`config.mk`:
```
export PLATFORM = asap7
export DESIGN_NAME = ym3438_slot_fsm
export DESIGN_NICKNAME = d
export VERILOG_FILES = /design/src/rtl/ym3438_pkg.sv /design/src/rtl/ym3438_phase_edge.sv /design/src/rtl/ym3438_slot_fsm.sv
export SDC_FILE = /design/constraint.sdc
export NUM_CORES = 1
export LEC_CHECK = 0
export BUFFER_PORTS_ARGS = -buffer_cell BUFx2_ASAP7_75t_R
export CELL_PAD_IN_SITES_DETAIL_PLACEMENT = 0
export CELL_PAD_IN_SITES_GLOBAL_PLACEMENT = 2
export CORE_ASPECT_RATIO = 1.1
export CORE_MARGIN = 2
export CORE_UTILIZATION = 30
export CORNER = TC
export DETAILED_ROUTE_END_ITERATION = 10
export PLACE_DENSITY = 0.72
export SLEW_MARGIN = 20
export SYNTH_ARGS = -nofsm -noshare
export SYNTH_HDL_FRONTEND = slang
export SYNTH_SLANG_ARGS = --single-unit
```
`constraint.sdc`:
```
# times in ps, capacitances in fF
create_clock -name MCLK -period 340 [get_ports MCLK]
set_input_delay 51 -clock MCLK [delete_from_list [all_inputs] [get_ports MCLK]]
set_output_delay 51 -clock MCLK [all_outputs]
set_load 1 [all_outputs]
```
`src/rtl/ym3438_pkg.sv`:
```
// Shared slot-sequencer constants and types for the YM3438 core.
package ym3438_pkg;

   localparam int unsigned NUM_CH = 6;
   localparam int unsigned NUM_OP = 4;
   localparam int unsigned SLOTS  = NUM_CH * NUM_OP;

   // Operator groups in chip time order
   localparam logic [1:0] OP1 = 2'd0;
   localparam logic [1:0] OP3 = 2'd1;
   localparam logic [1:0] OP2 = 2'd2;
   localparam logic [1:0] OP4 = 2'd3;

   typedef logic [4:0] slot_t;
   typedef logic [2:0] ch_t;
   typedef logic [1:0] op_t;

   // op*6 + ch without a multiplier
   function automatic slot_t slot_of(input op_t op, input ch_t ch);
      return slot_t'({op, 2'b00}) + slot_t'({op, 1'b0}) + slot_t'(ch);
   endfunction

endpackage

```
`src/rtl/ym3438_phase_edge.sv`:
```
// Rising-edge detector for a prescaler phase enable sampled on MCLK.
module ym3438_phase_edge (
   input  logic clk,
   input  logic rst_n,
   input  logic d,
   output logic rise
);

   logic d_prev;

   always_ff @(posedge clk or negedge rst_n) begin
      if (!rst_n) begin
         d_prev <= 1'b0;
      end else begin
         d_prev <= d;
      end
   end

   assign rise = d & ~d_prev;

endmodule

```
`src/rtl/ym3438_slot_fsm.sv`:
```
// YM3438 24-slot sequencer: phase-1 counter plus phase-2 registered decodes.
// Optional clock checker enabled by defining YM3438_FSM_CLKCHK_EN.
module ym3438_slot_fsm
   import ym3438_pkg::*;
#(
   parameter int unsigned NUM_CH = 6,
   parameter int unsigned NUM_OP = 4
) (
   input  logic       MCLK,
   input  logic       IC,
   input  logic       c1,
   input  logic       c2,
   input  logic       reset_fsm,
   output logic [2:0] fsm_ch,
   output logic [1:0] fsm_op,
   output logic [4:0] fsm_slot,
   output logic [3:0] fsm_op_sel,
   output logic       fsm_ch3_sel,
   output logic       fsm_dac_sel,
   output logic       fsm_sync,
   output logic       clk_err
);

   localparam ch_t CH_LAST = ch_t'(NUM_CH - 1);
   localparam op_t OP_LAST = op_t'(NUM_OP - 1);

   logic  step1;
   logic  step2;
   ch_t   ch_nxt;
   op_t   op_nxt;
   logic [3:0] op_sel_nxt;

   ym3438_phase_edge u_edge_c1 (
      .clk   (MCLK),
      .rst_n (IC),
      .d     (c1),
      .rise  (step1)
   );

   ym3438_phase_edge u_edge_c2 (
      .clk   (MCLK),
      .rst_n (IC),
      .d     (c2),
      .rise  (step2)
   );

   // Channel values above CH_LAST are unreachable; treat them as a wrap.
   always_comb begin
      ch_nxt = fsm_ch;
      op_nxt = fsm_op;
      if (reset_fsm) begin
         ch_nxt = '0;
         op_nxt = '0;
      end else if (fsm_ch >= CH_LAST) begin
         ch_nxt = '0;
         op_nxt = (fsm_op >= OP_LAST) ? op_t'(0) : op_t'(fsm_op + 2'd1);
      end else begin
         ch_nxt = ch_t'(fsm_ch + 3'd1);
      end
   end

   always_comb begin
      op_sel_nxt = 4'b0000;
      unique case (fsm_op)
         OP1: op_sel_nxt = 4'b0001;
         OP3: op_sel_nxt = 4'b0010;
         OP2: op_sel_nxt = 4'b0100;
         OP4: op_sel_nxt = 4'b1000;
         default: op_sel_nxt = 4'b0000;
      endcase
   end

   // Phase-2 decode reads the pre-update counter when both steps coincide.
   always_ff @(posedge MCLK or negedge IC) begin
      if (!IC) begin
         fsm_ch      <= '0;
         fsm_op      <= '0;
         fsm_slot    <= '0;
         fsm_op_sel  <= '0;
         fsm_ch3_sel <= 1'b0;
         fsm_dac_sel <= 1'b0;
         fsm_sync    <= 1'b0;
      end else begin
         if (step1) begin
            fsm_ch   <= ch_nxt;
            fsm_op   <= op_nxt;
            fsm_slot <= slot_of(op_nxt, ch_nxt);
         end
         if (step2) begin
            fsm_op_sel  <= op_sel_nxt;
            fsm_ch3_sel <= (fsm_ch == 3'd2);
            fsm_dac_sel <= (fsm_ch == CH_LAST) && (fsm_op == OP_LAST);
            fsm_sync    <= (fsm_ch == 3'd0) && (fsm_op == 2'd0);
         end
      end
   end

`ifdef YM3438_FSM_CLKCHK_EN
   logic [2:0] idle_cnt;
   logic       err;

   always_ff @(posedge MCLK or negedge IC) begin
      if (!IC) begin
         idle_cnt <= '0;
         err      <= 1'b0;
      end else begin
         if (c1 && c2) begin
            err <= 1'b1;
         end
         if (c1 || c2 || reset_fsm) begin
            idle_cnt <= '0;
         end else if (idle_cnt == 3'd7) begin
            err <= 1'b1;
         end else begin
            idle_cnt <= idle_cnt + 3'd1;
         end
      end
   end

   assign clk_err = err;
`else
   assign clk_err = 1'b0;
`endif

endmodule

```
`asap7_excerpts/config.mk`:
```
# Excerpt of asap7/config.mk
# The design's config.mk overrides what is set with ?=.
export DONT_USE_CELLS          = *x1p*_ASAP7* *xp*_ASAP7*
export DONT_USE_CELLS          += SDF* ICG*
export IO_PLACER_H             ?= M4
export IO_PLACER_V             ?= M5
export PLACE_DENSITY ?= 0.60
export MIN_ROUTING_LAYER       ?= M2
export MIN_CLK_ROUTING_LAYER   ?= M4
export MAX_ROUTING_LAYER       ?= M7
```
`asap7_excerpts/tech.lef`:
```
# Excerpt of asap7/lef/asap7_tech_1x_201209.lef
LAYER M2
  TYPE ROUTING ;
  DIRECTION HORIZONTAL ;
  WIDTH 0.018 ;
  PITCH 0.045 0.036 ;
END M2
LAYER M3
  TYPE ROUTING ;
  DIRECTION VERTICAL ;
  PITCH 0.036 ;
  WIDTH 0.018 ;
END M3
LAYER M4
  TYPE ROUTING ;
  DIRECTION HORIZONTAL ;
  PITCH 0.048 ;
  WIDTH 0.024 ;
END M4
LAYER M5
  TYPE ROUTING ;
  DIRECTION VERTICAL ;
  PITCH 0.048 ;
  WIDTH 0.024 ;
END M5
LAYER M6
  TYPE ROUTING ;
  DIRECTION HORIZONTAL ;
  PITCH 0.064 ;
  WIDTH 0.032 ;
END M6
LAYER M7
  TYPE ROUTING ;
  DIRECTION VERTICAL ;
  PITCH 0.064 ;
  WIDTH 0.032 ;
  TYPE ROUTING ;
  DIRECTION VERTICAL ;
END M7
# Excerpt of asap7/lef/asap7sc7p5t_28_R_1x_220121a.lef
SITE asap7sc7p5t
  CLASS CORE ;
  SIZE 0.054 BY 0.270 ;
END asap7sc7p5t
```
`asap7_excerpts/setRC.tcl`:
```
# Excerpt of asap7/setRC.tcl
# Resistance in kohm and capacitance in fF, per um of wire. Final timing uses extracted values instead.
set_layer_rc -layer M2 -resistance 4.62311E-02 -capacitance 1.84542E-01
set_layer_rc -layer M3 -resistance 3.63251E-02 -capacitance 1.53955E-01
set_layer_rc -layer M4 -resistance 2.03083E-02 -capacitance 1.89434E-01
set_layer_rc -layer M5 -resistance 1.93005E-02 -capacitance 1.71593E-01
set_layer_rc -layer M6 -resistance 1.18619E-02 -capacitance 1.76146E-01
set_layer_rc -layer M7 -resistance 1.25311E-02 -capacitance 1.47030E-01
set_wire_rc -signal -resistance 3.23151E-02 -capacitance 1.73323E-01
set_wire_rc -clock -resistance 5.13971E-02 -capacitance 1.44549E-01
```
`asap7_excerpts/cells.lib`:
```
/* Parts of the Liberty data used for synthesis and timing (excerpt, values as in the source). It
   holds, for a selection of cell families, the type with the most total area after synthesis (run
   1). Some cells of the worst setup path after layout (run 1) are included. Some of that path's
   arcs have their delay table, with only the index points near the path's slews and loads. Further
   tables are examples, with their first few index points only. Units and nominal conditions, the
   same in each file, are given once. Other cells, attributes and tables are omitted. */
/* asap7/lib/NLDM/asap7sc7p5t_AO_RVT_TT_nldm_211120.lib.gz */
library (asap7sc7p5t_AO_RVT_TT_nldm_211120) {
  delay_model : table_lookup;
  capacitive_load_unit (1,ff);
  leakage_power_unit : "1pW";
  time_unit : "1ps";
  voltage_unit : "1V";
  nom_temperature : 25;
  nom_voltage : 0.7;
  operating_conditions (PVT_0P7V_25C) {
    process : 1;
    temperature : 25;
    voltage : 0.7;
  }
  cell (AO21x1_ASAP7_75t_R) {
    area : 0.08748;
    leakage_power () {
      value : 121.333;
    }
    pin (Y) {
      direction : output;
      function : "(A1 * A2) + (B)";
    }
    pin (A1) {
      direction : input;
      capacitance : 0.556025;
    }
    pin (A2) {
      direction : input;
      capacitance : 0.57002;
    }
    pin (B) {
      direction : input;
      capacitance : 0.570737;
    }
  }
}
/* asap7/lib/NLDM/asap7sc7p5t_INVBUF_RVT_TT_nldm_220122.lib.gz */
library (asap7sc7p5t_INVBUF_RVT_TT_nldm_211120) {
  lu_table_template (delay_template_7x7_x1) {
    variable_1 : input_net_transition;
    variable_2 : total_output_net_capacitance;
  }
  cell (BUFx2_ASAP7_75t_R) {
    area : 0.0729;
    pin (Y) {
      direction : output;
      function : "A";
      timing () {
        related_pin : "A";
        timing_sense : positive_unate;
        timing_type : combinational;
        cell_rise (delay_template_7x7_x1) {
          index_1 ("40, 80, 160");
          index_2 ("1.44, 2.88");
          values ( \
            "27.6291, 31.04", \
            "34.9755, 38.488", \
            "44.65, 48.4698" \
          );
        }
      }
    }
    pin (A) {
      direction : input;
      capacitance : 0.534279;
    }
  }
  cell (INVx1_ASAP7_75t_R) {
    area : 0.04374;
    pin (Y) {
      direction : output;
      function : "!A";
      timing () {
        related_pin : "A";
        timing_sense : negative_unate;
        timing_type : combinational;
        cell_rise (delay_template_7x7_x1) {
          index_1 ("20, 40, 80");
          index_2 ("2.88, 5.76, 11.52");
          values ( \
            "21.1646, 32.4575, 55.0418", \
            "28.2361, 39.9619, 62.513", \
            "38.7407, 54.3196, 77.9532" \
          );
        }
      }
    }
    pin (A) {
      direction : input;
      capacitance : 0.619928;
    }
  }
}
/* asap7/lib/NLDM/asap7sc7p5t_SEQ_RVT_TT_nldm_220123.lib */
library (asap7sc7p5t_SEQ_RVT_TT_nldm_220123) {
  lu_table_template (delay_template_7x7) {
    variable_1 : input_net_transition;
    variable_2 : total_output_net_capacitance;
  }
  power_lut_template (passive_power_template_7x1) {
    variable_1 : input_transition_time;
  }
  cell (DFFASRHQNx1_ASAP7_75t_R) {
    area : 0.37908;
    leakage_power () {
      value : 288.555;
    }
    pin (QN) {
      direction : output;
      function : "IQN";
      timing () {
        related_pin : "CLK";
        timing_sense : non_unate;
        timing_type : rising_edge;
        cell_fall (delay_template_7x7) {
          index_1 ("20, 40, 80");
          index_2 ("5.76, 11.52");
          values ( \
            "85.7377, 107.359", \
            "91.4094, 113.046", \
            "99.6339, 121.274" \
          );
        }
      }
    }
    pin (CLK) {
      direction : input;
      capacitance : 0.462899;
      internal_power () {
        when : "(!D * !RESETN * !SETN * !QN)";
        rise_power (passive_power_template_7x1) {
          index_1 ("5, 10, 20");
          values ( \
            "0.267014, 0.264108, 0.259228" \
          );
        }
      }
    }
    pin (D) {
      direction : input;
      capacitance : 0.561679;
    }
    pin (RESETN) {
      direction : input;
      capacitance : 0.73979;
    }
    pin (SETN) {
      direction : input;
      capacitance : 1.07945;
    }
    ff (IQN,IQNN) {
      clear : "!SETN";
      clocked_on : "CLK";
      next_state : "!D";
      preset : "!RESETN";
    }
  }
}
/* asap7/lib/NLDM/asap7sc7p5t_SIMPLE_RVT_TT_nldm_211120.lib.gz */
library (asap7sc7p5t_SIMPLE_RVT_TT_nldm_211120) {
  cell (AND3x1_ASAP7_75t_R) {
    area : 0.08748;
    leakage_power () {
      value : 100.76;
    }
    pin (Y) {
      direction : output;
      function : "(A * B * C)";
    }
    pin (A) {
      direction : input;
      capacitance : 0.589755;
    }
    pin (B) {
      direction : input;
      capacitance : 0.553015;
    }
    pin (C) {
      direction : input;
      capacitance : 0.55229;
    }
  }
}
```
After elaboration in Yosys (flattened, before gate mapping)
Index checks and enable logic that the tools add are counted.

word-level totals
  register bits = 19
  input bits = 5
  output and inout port bits = 18
  word-level logic and storage cells = 34

operators by class
  add/sub/neg operators = 4
  order comparisons = 2
  eq/ne operators = 5
  mux-type cells = 6
  bitwise logic cells = 4
  reductions and logical operators = 4

operators with widths
  cell                                                                   count
  4-bit case mux with 4 select lines                                     1
  2-bit 2-to-1 mux                                                       3
  3-bit 2-to-1 mux                                                       2
  4-bit by 3-bit adder with 5-bit output                                 1
  5-bit by 3-bit adder with 5-bit output                                 1
  2-bit equality test, second input constant                             2
  3-bit by 1-bit adder with 3-bit output, second input constant          1
  3-bit by 2-bit equality test with 1-bit output, second input constant  1
  3-bit equality test, second input constant                             1
  3-bit greater-or-equal comparator, second input constant               1
  3-bit zero test                                                        1
  2-bit by 1-bit adder with 2-bit output, second input constant          1
  1-bit bitwise AND                                                      2
  2-bit by 1-bit equality test with 1-bit output, second input constant  1
  2-bit greater-or-equal comparator, second input constant               1
  1-bit logical AND                                                      2
  2-bit zero test                                                        1
  1-bit inverter                                                         2

Longest topological paths before layout
Gate-level depths: netlist (run 1).

  depth in word-level cells = 6
  mapped depth = 6
  mapped depth without buffers = 5

Cells and area by module
From an unflattened synthesis (run 1), not the netlist that was laid out.

second synthesis, totals
  cell total of the unflattened synthesis = 109
  area, all modules = 14.886 um2

by module, submodules not included
  module             instances  cells an instance  area an instance (um2)  seq. area each (um2)
  ym3438_slot_fsm    1          103                13.749                  6.065
  ym3438_phase_edge  2          3                  0.569                   0.379

Worst setup path before layout (run 1)
OpenSTA, ideal clock, no wires.

  kind = register to register
  start = register fsm_ch[0]
  end = register fsm_slot[2]
  setup time = 28.0 ps
  data arrival time = 209.2 ps
  data required time = 312.0 ps
  slack = 102.9 ps
  stages on the path, launching flop included = 7
  buffers on the path = 1
  clock period less this slack = 237.1 ps
  cells stage by stage = DFFASRHQNx1 -> BUFx6f -> XNOR2x1 -> OR4x1 -> XNOR2x1 -> XNOR2x1 -> OAI22x1

on the way
  word-level cells in the longest chain between the ends = 5
  elaborated cells on any way between the ends = 8
  classes of those cells = 3 x add/sub; 1 x order compare; 4 x mux

RTL lines
  element                                   RTL line               source
  from (decl)                               ym3438_slot_fsm.sv:14  output logic [2:0] fsm_ch,
  from (signal assigned)                    ym3438_slot_fsm.sv:85  fsm_ch <= ch_nxt;
  3-bit greater-or-equal comparator         ym3438_slot_fsm.sv:54  end else if (fsm_ch >= CH_LAST) begin
  2-bit 2-to-1 mux                          ym3438_slot_fsm.sv:54
  2-bit 2-to-1 mux                          ym3438_slot_fsm.sv:51  if (reset_fsm) begin
  4-bit by 3-bit adder with 5-bit output    ym3438_pkg.sv:20       return slot_t'({op, 2'b00}) + slot_t'({op, 1'b0}) + slot_t'(ch);
  5-bit by 3-bit adder with 5-bit output *  ym3438_pkg.sv:20
  to (signal assigned)                      ym3438_slot_fsm.sv:87  fsm_slot <= slot_of(op_nxt, ch_nxt);
  to (decl)                                 ym3438_slot_fsm.sv:16  output logic [4:0] fsm_slot,

Every way passes the cells marked *; elsewhere a longest branch is shown, timed or not.
A chain may end at the register's enable or synchronous reset.

Cells and area after synthesis (run 1), for the excerpt's cell types
cells by type
  library cell                   count  area (um2)
  DFFASRHQNx1                    18     6.823
  AO21x1                         15     1.312
  AND3x1                         8      0.700
  INVx1                          14     0.612
  BUFx2                          4      0.292
  types not in the excerpt (22)  44     4.768
  all cells                      103    14.507

Worst setup path after layout (run 1), arc by arc
Loads are pin plus wire capacitance. Wire resistance can move a delay away from a plain table lookup.

launch
  kind = register to output
  launch clock arrival = 44.2 ps

arcs
  library cell  arc        edge in and out  input wire delay (ps)  input slew (ps)  output load (fF)  cell delay (ps)  arrival at the output (ps)
  DFFASRHQNx1   CLK -> QN  rise -> fall     0.0                    30.1             7.61              95.2             139.3
  INVx1         A -> Y     fall -> rise     0.7                    71.0             4.18              42.8             182.9
  BUFx2         A -> Y     rise -> rise     0.5                    54.0             1.19              29.6             212.9

at the end point
  data arrival time = 213.1 ps
  data required time = 289.0 ps
  slack = 75.9 ps

==> flow_summary_export.csv, run 1 <==
group,metric,value,unit
grt,m2_usage,7.38,%
yosys,synth_simple_gate_area_share,19.5,%
sta,timing.fmax,3.79,GHz
sta,finalSetupViolCount,0,
pwr,p_int,109,uW
grt,grt_pass1_wl,482,um
worst_setup_path,crit_type,"register to primary output",
worst_setup_path,critPathRequiredTime,289,ps
yosys,synth_comb_area_leader,"simple AND/OR/NAND/NOR gates",
finish,fin_cells,191,
pwr,power_frac_seq,41.2,%
grt,grt_use_m4,1.26,%
yosys,synth_cell_types,27,
placed_design,dpl.hpwl,229,um
yosys,yosysWarnings,1,
sta,finClkSkew,4.77,ps
drt,wl,299,um
pwr,finalPower,175,uW
die,die_area,120,um^2
drt,drt.antenna.violating_nets,0,
clock_tree,root_buffer,"BUFx2",
sta,whs,5.48,ps
drt,drcViolationCount,0,
grt,use_m3,5.73,%
yosys,synthAdderAreaFrac,0,%
placed_design,place_ws,79.7,ps
yosys,synth_top_area_share,47.0,%
die,core_area,45.9,um^2
worst_setup_path,critPathLaunchType,"register",
yosys,synthXorXnorAreaFrac,4.72,%
worst_setup_path,reg2reg_to,"fsm_slot[2]$_DFFE_PN0P_",
finish,num-fill-cells,251,
drt,viasPerCell,5.37,
min_path,hold_end,"u_edge_c2.d_prev$_DFF_PN0_",
worst_setup_path,r2r_cells,5,
finish,drive_above_1_share,23.7,%
finish,final_common_cell,"BUFx2",
clock_tree,cts_buffer_depth,2,
placed_design,dp.cells,186,
grt,grt_usage,3.19,%
yosys,synthCells,103,
clock_tree,postCtsSetupRepairBufs,0,
pwr,power_switching,66.2,uW
die,ios,23,
clock_tree,htree_levels,1,
drt,vias,1025,
finish,nets,145,
grt,grt_pass1_vias,904,
pwr,combPwrFrac,36.6,%
pwr,leakagePower,0.0116,uW
yosys,syn-cell-area,14.5,um^2
die,die_x,10.6,um
sta,worst_slew_pin_slew,92.1,ps
drt,dr.first_iter.drc_count,41,
min_path,hold_depth,1,
pwr,peakVddDrop,1.38,mV
grt,overflow,0,
drt,drt_pre_antenna_iters,2,
sta,slew_violations,0,
sta,slew_headroom,71.2,%
yosys,avgSynthCellArea,0.141,um^2
sta,period_share,77.7,%
clock_tree,clock_latency,46,ps
clock_tree,cts_resized,0,
clock_tree,clkTransAtPathRegs,30,ps
sta,fin_crit,264,ps
yosys,yosysSeqAreaShare,47.0,%
placed_design,portBuffers,21,
yosys,synth-compound-area-share,18.1,%
grt,busiest_layer,"M2",
clock_tree,cts_tree,"done",
worst_setup_path,crit_path_end_kind,"primary output",
yosys,synth_area_leaders,"DFFASRHQNx1 (47%), AO21x1 (9.0%), AND3x1 (4.8%), INVx1 (4.2%), XNOR2x1 (3.6%)",
sta,hold_viol,0,
die,rows,26,
worst_setup_path,cp.arrival,213,ps
flow_run,max_cap_violations,0,
pwr,p_clk_share,22.1,%
yosys,yosys_register_bits,18,
min_path,hold_path_startpoint,"c2",
worst_setup_path,reg2reg_slack,80,ps
finish,synthToLayoutAreaGrowth,24.7,%
worst_setup_path,r2r_start,"fsm_ch[0]$_DFFE_PN0P_",
placed_design,gp_congestion,0.504,
sta,setup_tns,0,ps
grt,grt_max_degree,19,
clock_tree,numCtsBuffers,3,
worst_setup_path,cp_max_fo,9,
pwr,p_sw_share,37.8,%
drt,wire_per_inst,1.57,um
sta,rsz0062_at_grt,"false",
clock_tree,cts.sinks,18,
die,die_y,11.3,um
clock_tree,cts_hold_buf,0,
die,start_util,31.6,%
pwr,p_per_area,9660,mW/mm^2
sta,fin_ws,75.9,ps
finish,antennaDiodeCount,0,
outcome,status,"completed",
yosys,synth_area_leader_cell,"DFFASRHQNx1",
finish,layout_common_cells,"BUFx2 (25), DFFASRHQNx1 (18), TIEHIx1 (18), AO21x1 (15), INVx1 (14)",
min_path,min_path_type,"input port to register",
## Yosys cell counts (all sizes together)
master     count
AND5           1
NAND2          4
BUF            7
XNOR2          4
AO21          15
DFFASRHQN     18
TIELO          1
AOI211         1
OR3            3
AO32           1
OAI21          4
AOI22          1
AND2           3
OAI22          2
NOR2           4
NOR3           1
OR4            1
OR5            1
AOI21          1
INV           17
AND3           8
AND4           4
TIEHI          1
## power groups by stage
stage	Combinational [uW]	Sequential, uW	Clock (uW)
final	64.1	72.1	38.6
after global routing	68.9	73.5	41.9
after CTS	65.2	72.1	39.6
after detailed placement	64.8	73.8	0
after global placement	65.1	73.4	0
after floorplan	63.0	64.1	0
## per-layer routing
layer | share of wire [%] | vias to the layer above | routed length (um)
M1 | - | 392 | -
M2 | 41 | 571 | 123
M3 | 46 | 49 | 138
M4 | 7.4 | 13 | 22
M5 | 5.0 | 0 | 15
M6 | 0 | 0 | 0
M7 | 0 | - | 0
## registers in the layout, indices dropped and copies added, names as in the netlist
name / count
fsm_ch: 3
fsm_ch3_sel: 1
fsm_dac_sel: 1
fsm_op: 2
fsm_op_sel: 4
fsm_slot: 4
fsm_sync: 1
u_edge_c1.d_prev: 1
u_edge_c2.d_prev: 1
## stage by stage
step	util, %	area [um^2]
2_1_floorplan	-	15.3
3_3_place_gp	38.4	17.6
3_5_place_dp	38.4	17.6
4_1_cts	39.3	18.0
5_1_grt	39.4	18.1
6_report	39.4	18.1
## worst max path at each step
stage / start / slack (ps) / endpoint / depth (start not counted)
6_report: fsm_ch[0]$_DFFE_PN0P_ / 76 / fsm_slot[0] / 2
5_1_grt: fsm_ch[0]$_DFFE_PN0P_ / 61 / fsm_slot[0] / 2
4_1_cts: fsm_ch[0]$_DFFE_PN0P_ / 73 / fsm_slot[0] / 2
3_5_place_dp: fsm_ch[0]$_DFFE_PN0P_ / 80 / fsm_slot[2]$_DFFE_PN0P_ / 5
3_3_place_gp: fsm_ch[0]$_DFFE_PN0P_ / 81 / fsm_slot[2]$_DFFE_PN0P_ / 5
2_1_floorplan: fsm_ch[0]$_DFFE_PN0P_ / 103 / fsm_slot[2]$_DFFE_PN0P_ / 6
## worst max-delay path, stage by stage, from the launching register on
cell and delay [ps]:
DFFASRHQNx1 95, INVx1 43, BUFx2 30
## layout make-up
cell class                      instances  area (um^2)  area share [%]
Tap cell                               52         1.52            8.38
Tie cell                               19        0.831            4.59
Inverter                               17        0.787            4.35
Sequential cell                        18         6.82            37.7
Clock buffer                            4        0.394            2.18
Multi-Input combinational cell         59         6.14            33.9
Timing Repair Buffer                   22         1.60            8.86
## cell families (layout without fill, tap and decap cells)
group	count (synthesis)	after routing
AND/OR/NAND/NOR	30	30
AO/OA/AOI/OAI	25	25
buffers and inverters	24	43
flip-flops	18	18
XOR/XNOR	4	4
other	2	19
Note: power is estimated with default switching activity, not from simulation.
==> inputs of run 2 (changes only) <==
Settings changed: PLACE_DENSITY 0.72 to 0.75.
Clock period 340 ps to 235 ps, I/O delays scaled along.
==> flow_summary_export.csv, run 2 (synthesis results as in run 1) <==
group,metric,value,unit
sta,finalSetupViolCount,0,
placed_design,placedInstanceArea,18.5,um^2
die,die_area,120,um^2
sta,slew_headroom,74.5,%
drt,vias,1083,
placed_design,gp_congestion,0.488,
drt,wl,316,um
clock_tree,numCtsBuffers,3,
sta,worst_slew_pin_slew,81.5,ps
placed_design,dp.cells,196,
drt,drcViolationCount,0,
clock_tree,clkTransAtPathRegs,35,ps
die,die_y,11.3,um
clock_tree,cts_tree,"done",
sta,fin_ws,5.27,ps
worst_setup_path,r2r_cells,5,
finish,synthToLayoutAreaGrowth,32.6,%
sta,rsz0062_at_grt,"true",
finish,design_area,19.2,um^2
drt,dr.first_iter.drc_count,21,
pwr,power_frac_seq,35.1,%
grt,grt_pass1_vias,1058,
grt,grt_usage,3.33,%
pwr,p_int,169,uW
sta,period_share,97.8,%
clock_tree,clock_latency,46,ps
grt,overflow,0,
placed_design,portBuffers,21,
worst_setup_path,cp_max_fo,8,
worst_setup_path,critPathLaunchType,"register",
sta,slew_violations,0,
pwr,peakVddDrop,2.16,mV
drt,viasPerCell,5.31,
min_path,hold_depth,2,
drt,wire_per_inst,1.55,um
die,die_x,10.6,um
die,rows,26,
pwr,p_sw_share,37.6,%
finish,layout_common_cells,"BUFx2 (27), DFFASRHQNx1 (18), TIEHIx1 (18), AO21x1 (15), INVx1 (12)",
finish,reg_top3,"fsm_op_sel x4, fsm_slot x4, fsm_ch x3",
clock_tree,cts.sinks,18,
die,core_area,45.9,um^2
sta,finClkSkew,4.55,ps
clock_tree,cts_buffer_depth,2,
grt,grt_max_degree,19,
pwr,p_clk_share,21.0,%
drt,drt_pre_antenna_iters,2,
sta,timing.fmax,4.35,GHz
min_path,min_path_type,"input port to register",
sta,hold_viol,0,
pwr,finalPower,271,uW
pwr,combPwrFrac,43.9,%
finish,nets,158,
pwr,p_per_area,14100,mW/mm^2
outcome,status,"completed",
sta,fin_crit,230,ps
pwr,leakagePower,0.0138,uW
placed_design,dpl.hpwl,255,um
finish,fin_cells,204,
clock_tree,htree_levels,1,
die,start_util,31.6,%
worst_setup_path,cp.arrival,257,ps
flow_run,max_cap_violations,0,
die,ios,23,
drt,drt.antenna.violating_nets,0,
worst_setup_path,critPathRequiredTime,262,ps
worst_setup_path,crit_path_end_kind,"register",
pwr,power_switching,102,uW
grt,grt_pass1_wl,508,um
finish,antennaDiodeCount,0,
finish,drive_above_1_share,31.6,%
worst_setup_path,crit_type,"register to register",
sta,setup_tns,0,ps
clock_tree,root_buffer,"BUFx2",
finish,num-fill-cells,241,
finish,final_common_cell,"BUFx2",
placed_design,place_ws,4.66,ps
[run 2: worst paths after layout]
path | start | to | slack (ps)
max reg2reg | fsm_ch[0]$_DFFE_PN0P_ | fsm_slot[4]$_DFFE_PN0P_ | 5
min | c2 | u_edge_c2.d_prev$_DFF_PN0_ | 3
max in group asynchronous | IC | u_edge_c1.d_prev$_DFF_PN0_ | 202
min reg2reg | fsm_op_sel[3]$_DFFE_PN0P_ | fsm_op_sel[3]$_DFFE_PN0P_ | 55
min in group asynchronous | IC | fsm_sync$_DFFE_PN0P_ | 7
max | fsm_ch[0]$_DFFE_PN0P_ | fsm_slot[4]$_DFFE_PN0P_ | 5
[run 2: power by group through the flow]
stage | Sequential, uW | Clock (uW) | Combinational [uW]
floorplan | 92.7 | 0 | 91.0
global placement | 97.4 | 0 | 117
detailed placement | 97.8 | 0 | 117
CTS | 95.5 | 57.8 | 119
global route | 96.2 | 60.7 | 126
finish | 95.1 | 56.9 | 119
[run 2: area by class of cell]
cell class              instances  area, um^2  share of cell area, %
clock buffers                   4       0.394                   2.05
inverters                      17       0.816                   4.25
multi-input cells              59        6.14                   31.9
flip-flops and latches         18        6.82                   35.5
well taps                      52        1.52                   7.88
tie cells                      19       0.831                   4.32
repair buffers                 35        2.71                   14.1
[run 2: metal layers]
layer  part of all wire (%)  wire (um)  GRT usage [%]  up-vias
M2                       37        116           6.47      599
M5                      2.8          9          0.982        0
M4                      8.9         28           1.63       14
M3                       51        162           7.03       55
M6                        0          0              0        0
M7                        0          0              0        -
M1                        -          -              -      415
[run 2: critical path, cell delays in order (launching register included)]
cell and delay (ps):
DFFASRHQNx1 70, BUFx3 32, AO21x1 26, NOR2x1 18, OR5x1 53, OAI21x1 10
[run 2: what timing repair did]
item                                    4_1_cts  5_1_grt
hold buffers                                  3        0
pin swaps                                     0        0
endpoints found under the setup margin        2        6
gates resized for setup                       1        1
endpoints found under the hold margin        20        0
setup buffers                                 0        1
[run 2: stage by stage]
stage | hold WS [ps] | util (%)
after floorplan | 14.1 | -
after global placement | 43.3 | 40.3
after detailed placement | 43.7 | 40.3
after CTS | 4.04 | 41.7
after global routing | 1.85 | 41.9
final | 3.36 | 41.9
==> inputs of run 3 (changes only) <==
==> constraint.sdc (replaced) <==
# times in ps, capacitances in fF
create_clock -name MCLK -period 199 [get_ports MCLK]
set_input_delay 29.85 -clock MCLK [delete_from_list [all_inputs] [get_ports MCLK]]
set_output_delay 29.85 -clock MCLK [all_outputs]
set_load 5 [all_outputs]
==> flow_summary_export.csv, run 3 (synthesis results as in run 1) <==
group,metric,value,unit
die,ios,23,
worst_setup_path,cp.arrival,268,ps
worst_setup_path,slowest_stage,"DFFASRHQNx1",
sta,finClkSkew,3.58,ps
clock_tree,numCtsBuffers,3,
grt,grt_usage,3.48,%
clock_tree,htree_levels,1,
worst_setup_path,cp.buffers_inverters,1,
clock_tree,clock_latency,46,ps
min_path,hold_path_startpoint,"c1",
drt,vias,1142,
worst_setup_path,r2r_start,"fsm_ch[0]$_DFFE_PN0P_",
finish,nets,176,
finish,fin_cells,222,
die,core_area,45.9,um^2
drt,wire_per_inst,1.49,um
worst_setup_path,crit_top_cell,"XNOR2x1",
pwr,peakVddDrop,3.40,mV
min_path,hold_end,"u_edge_c1.d_prev$_DFF_PN0_",
die,die_y,11.3,um
sta,fin_ws,-41.7,ps
clock_tree,cts_tree,"done",
die,start_util,31.6,%
min_path,hold_depth,3,
clock_tree,cts_buffer_depth,2,
drt,m3_length,159,um
worst_setup_path,crit_type,"register to register",
placed_design,gp_congestion,0.484,
placed_design,dpl.hpwl,248,um
flow_run,max_cap_violations,0,
sta,finalSetupViolCount,14,
die,rows,26,
grt,grt_pass1_wl,532,um
pwr,p_per_area,18100,mW/mm^2
sta,slew_headroom,74.5,%
drt,highest_layer,"M5",
finish,antennaDiodeCount,0,
worst_setup_path,cp_top_family,"flip-flops",
outcome,violations,"negative setup slack",
worst_setup_path,path_cells,"BUFx3 > XNOR2x1 > OR4x1 > XNOR2x1 > XNOR2x1 > OAI22x1",
finish,final_common_cell,"BUFx2",
sta,period_share,121,%
sta,fin_crit,241,ps
die,die_x,10.6,um
grt,overflow,0,
sta,hold_viol,0,
worst_setup_path,max_stage_delay,71,ps
placed_design,portBuffers,21,
sta,slew_violations,0,
worst_setup_path,r2r_cells,6,
pwr,leakagePower,0.0196,uW
die,die_area,120,um^2
clock_tree,cts.sinks,18,
worst_setup_path,critPathRequiredTime,226,ps
sta,timing.fmax,4.15,GHz
worst_setup_path,reg2reg_slack,-42,ps
drt,m2_length,131,um
drt,viasPerCell,5.14,
finish,synthToLayoutAreaGrowth,51.6,%
grt,grt_pass1_vias,1099,
drt,wl,330,um
clock_tree,root_buffer,"BUFx2",
worst_setup_path,cp_max_fo,2,
drt,drt_pre_antenna_iters,2,
grt,grt_max_degree,19,
worst_setup_path,reg2reg_to,"fsm_slot[2]$_DFFE_PN0P_",
finish,reg_top3,"fsm_op_sel x4, fsm_slot x4, fsm_ch x3",
worst_setup_path,critPathLaunchType,"register",
drt,drt.antenna.violating_nets,0,
drt,dr.first_iter.drc_count,39,
sta,setup_tns,-237,ps
placed_design,place_ws,-30.5,ps
drt,wl_m4,31,um
clock_tree,clkTransAtPathRegs,32,ps
placed_design,dp.cells,201,
sta,rsz0062_at_grt,"true",
finish,layout_common_cells,"BUFx2 (25), DFFASRHQNx1 (18), TIEHIx1 (18), BUFx3 (16), AO21x1 (14)",
finish,drive_above_1_share,40.0,%
drt,drcViolationCount,0,
outcome,status,"finished, violations left",
sta,worst_slew_pin_slew,81.6,ps
worst_setup_path,crit_path_end_kind,"register",
min_path,min_path_type,"input port to register",
-- run 3: cell types whose count changed in the layout (fill, tap and decap cells not counted), sizes merged --
cell	delta
BUF	+18
-- run 3: how the worst max path moves through the flow --
stage | start | to | slack (ps) | cells past startpoint
after floorplan | fsm_ch[0]$_DFFE_PN0P_ | fsm_slot[2]$_DFFE_PN0P_ | -37 | 6
after global placement | fsm_ch[0]$_DFFE_PN0P_ | fsm_slot[2]$_DFFE_PN0P_ | -30 | 6
after detailed placement | fsm_ch[0]$_DFFE_PN0P_ | fsm_slot[2]$_DFFE_PN0P_ | -31 | 6
after CTS | fsm_ch[0]$_DFFE_PN0P_ | fsm_slot[0] | -40 | 4
after global routing | fsm_ch[0]$_DFFE_PN0P_ | fsm_slot[2]$_DFFE_PN0P_ | -48 | 6
final | fsm_ch[0]$_DFFE_PN0P_ | fsm_slot[2]$_DFFE_PN0P_ | -42 | 6
-- run 3: timing repair --
action,4_1_cts,5_1_grt
hold endpoints to repair,20,3
setup endpoints to repair,17,17
setup buffers,7,4
hold buffers,5,1
pin swaps,10,7
gates resized for setup,23,14
-- run 3: cell type report --
class | instances | area, um^2
Inverter | 17 | 0.933
Clock buffer | 4 | 0.394
Tie cell | 19 | 0.831
Fill cell | 273 | 23.9
Tap cell | 52 | 1.52
Sequential cell | 18 | 6.82
Multi-Input combinational cell | 59 | 6.21
Timing Repair Buffer | 53 | 5.28
-- run 3: metal layers --
layer  vias to the layer above  global-route usage (%)
M1                         452                       -
M2                         609                    7.51
M3                          67                    6.92
M4                          14                    1.43
M5                           0                   0.982
M6                           0                       0
M7                           -                       0
-- run 3: worst register-to-register path, stage delays in order (launching register included) --
cell	delay, ps
DFFASRHQNx1	71
BUFx3	27
XNOR2x1	19
OR4x1	41
XNOR2x1	27
XNOR2x1	23
OAI22x1	14
-- run 3: through the flow --
step	area, um^2	util [%]	power (uW)	hold slack (ps)
after floorplan	15.3	-	246	8.69
after CTS	21.2	46.2	387	2.74
after global placement	19.0	41.5	286	37.8
final	22.0	47.9	398	15.8
after detailed placement	19.0	41.5	286	37.9
after global routing	22.0	47.9	415	12.1
-- run 3: report_power, final --
group / total, uW / internal (uW) / switching, uW
clock network: 66.7 / 32.4 / 34.4
logic: 220 / 107 / 113
registers: 111 / 99.7 / 11.6
total: 398 / 239 / 159
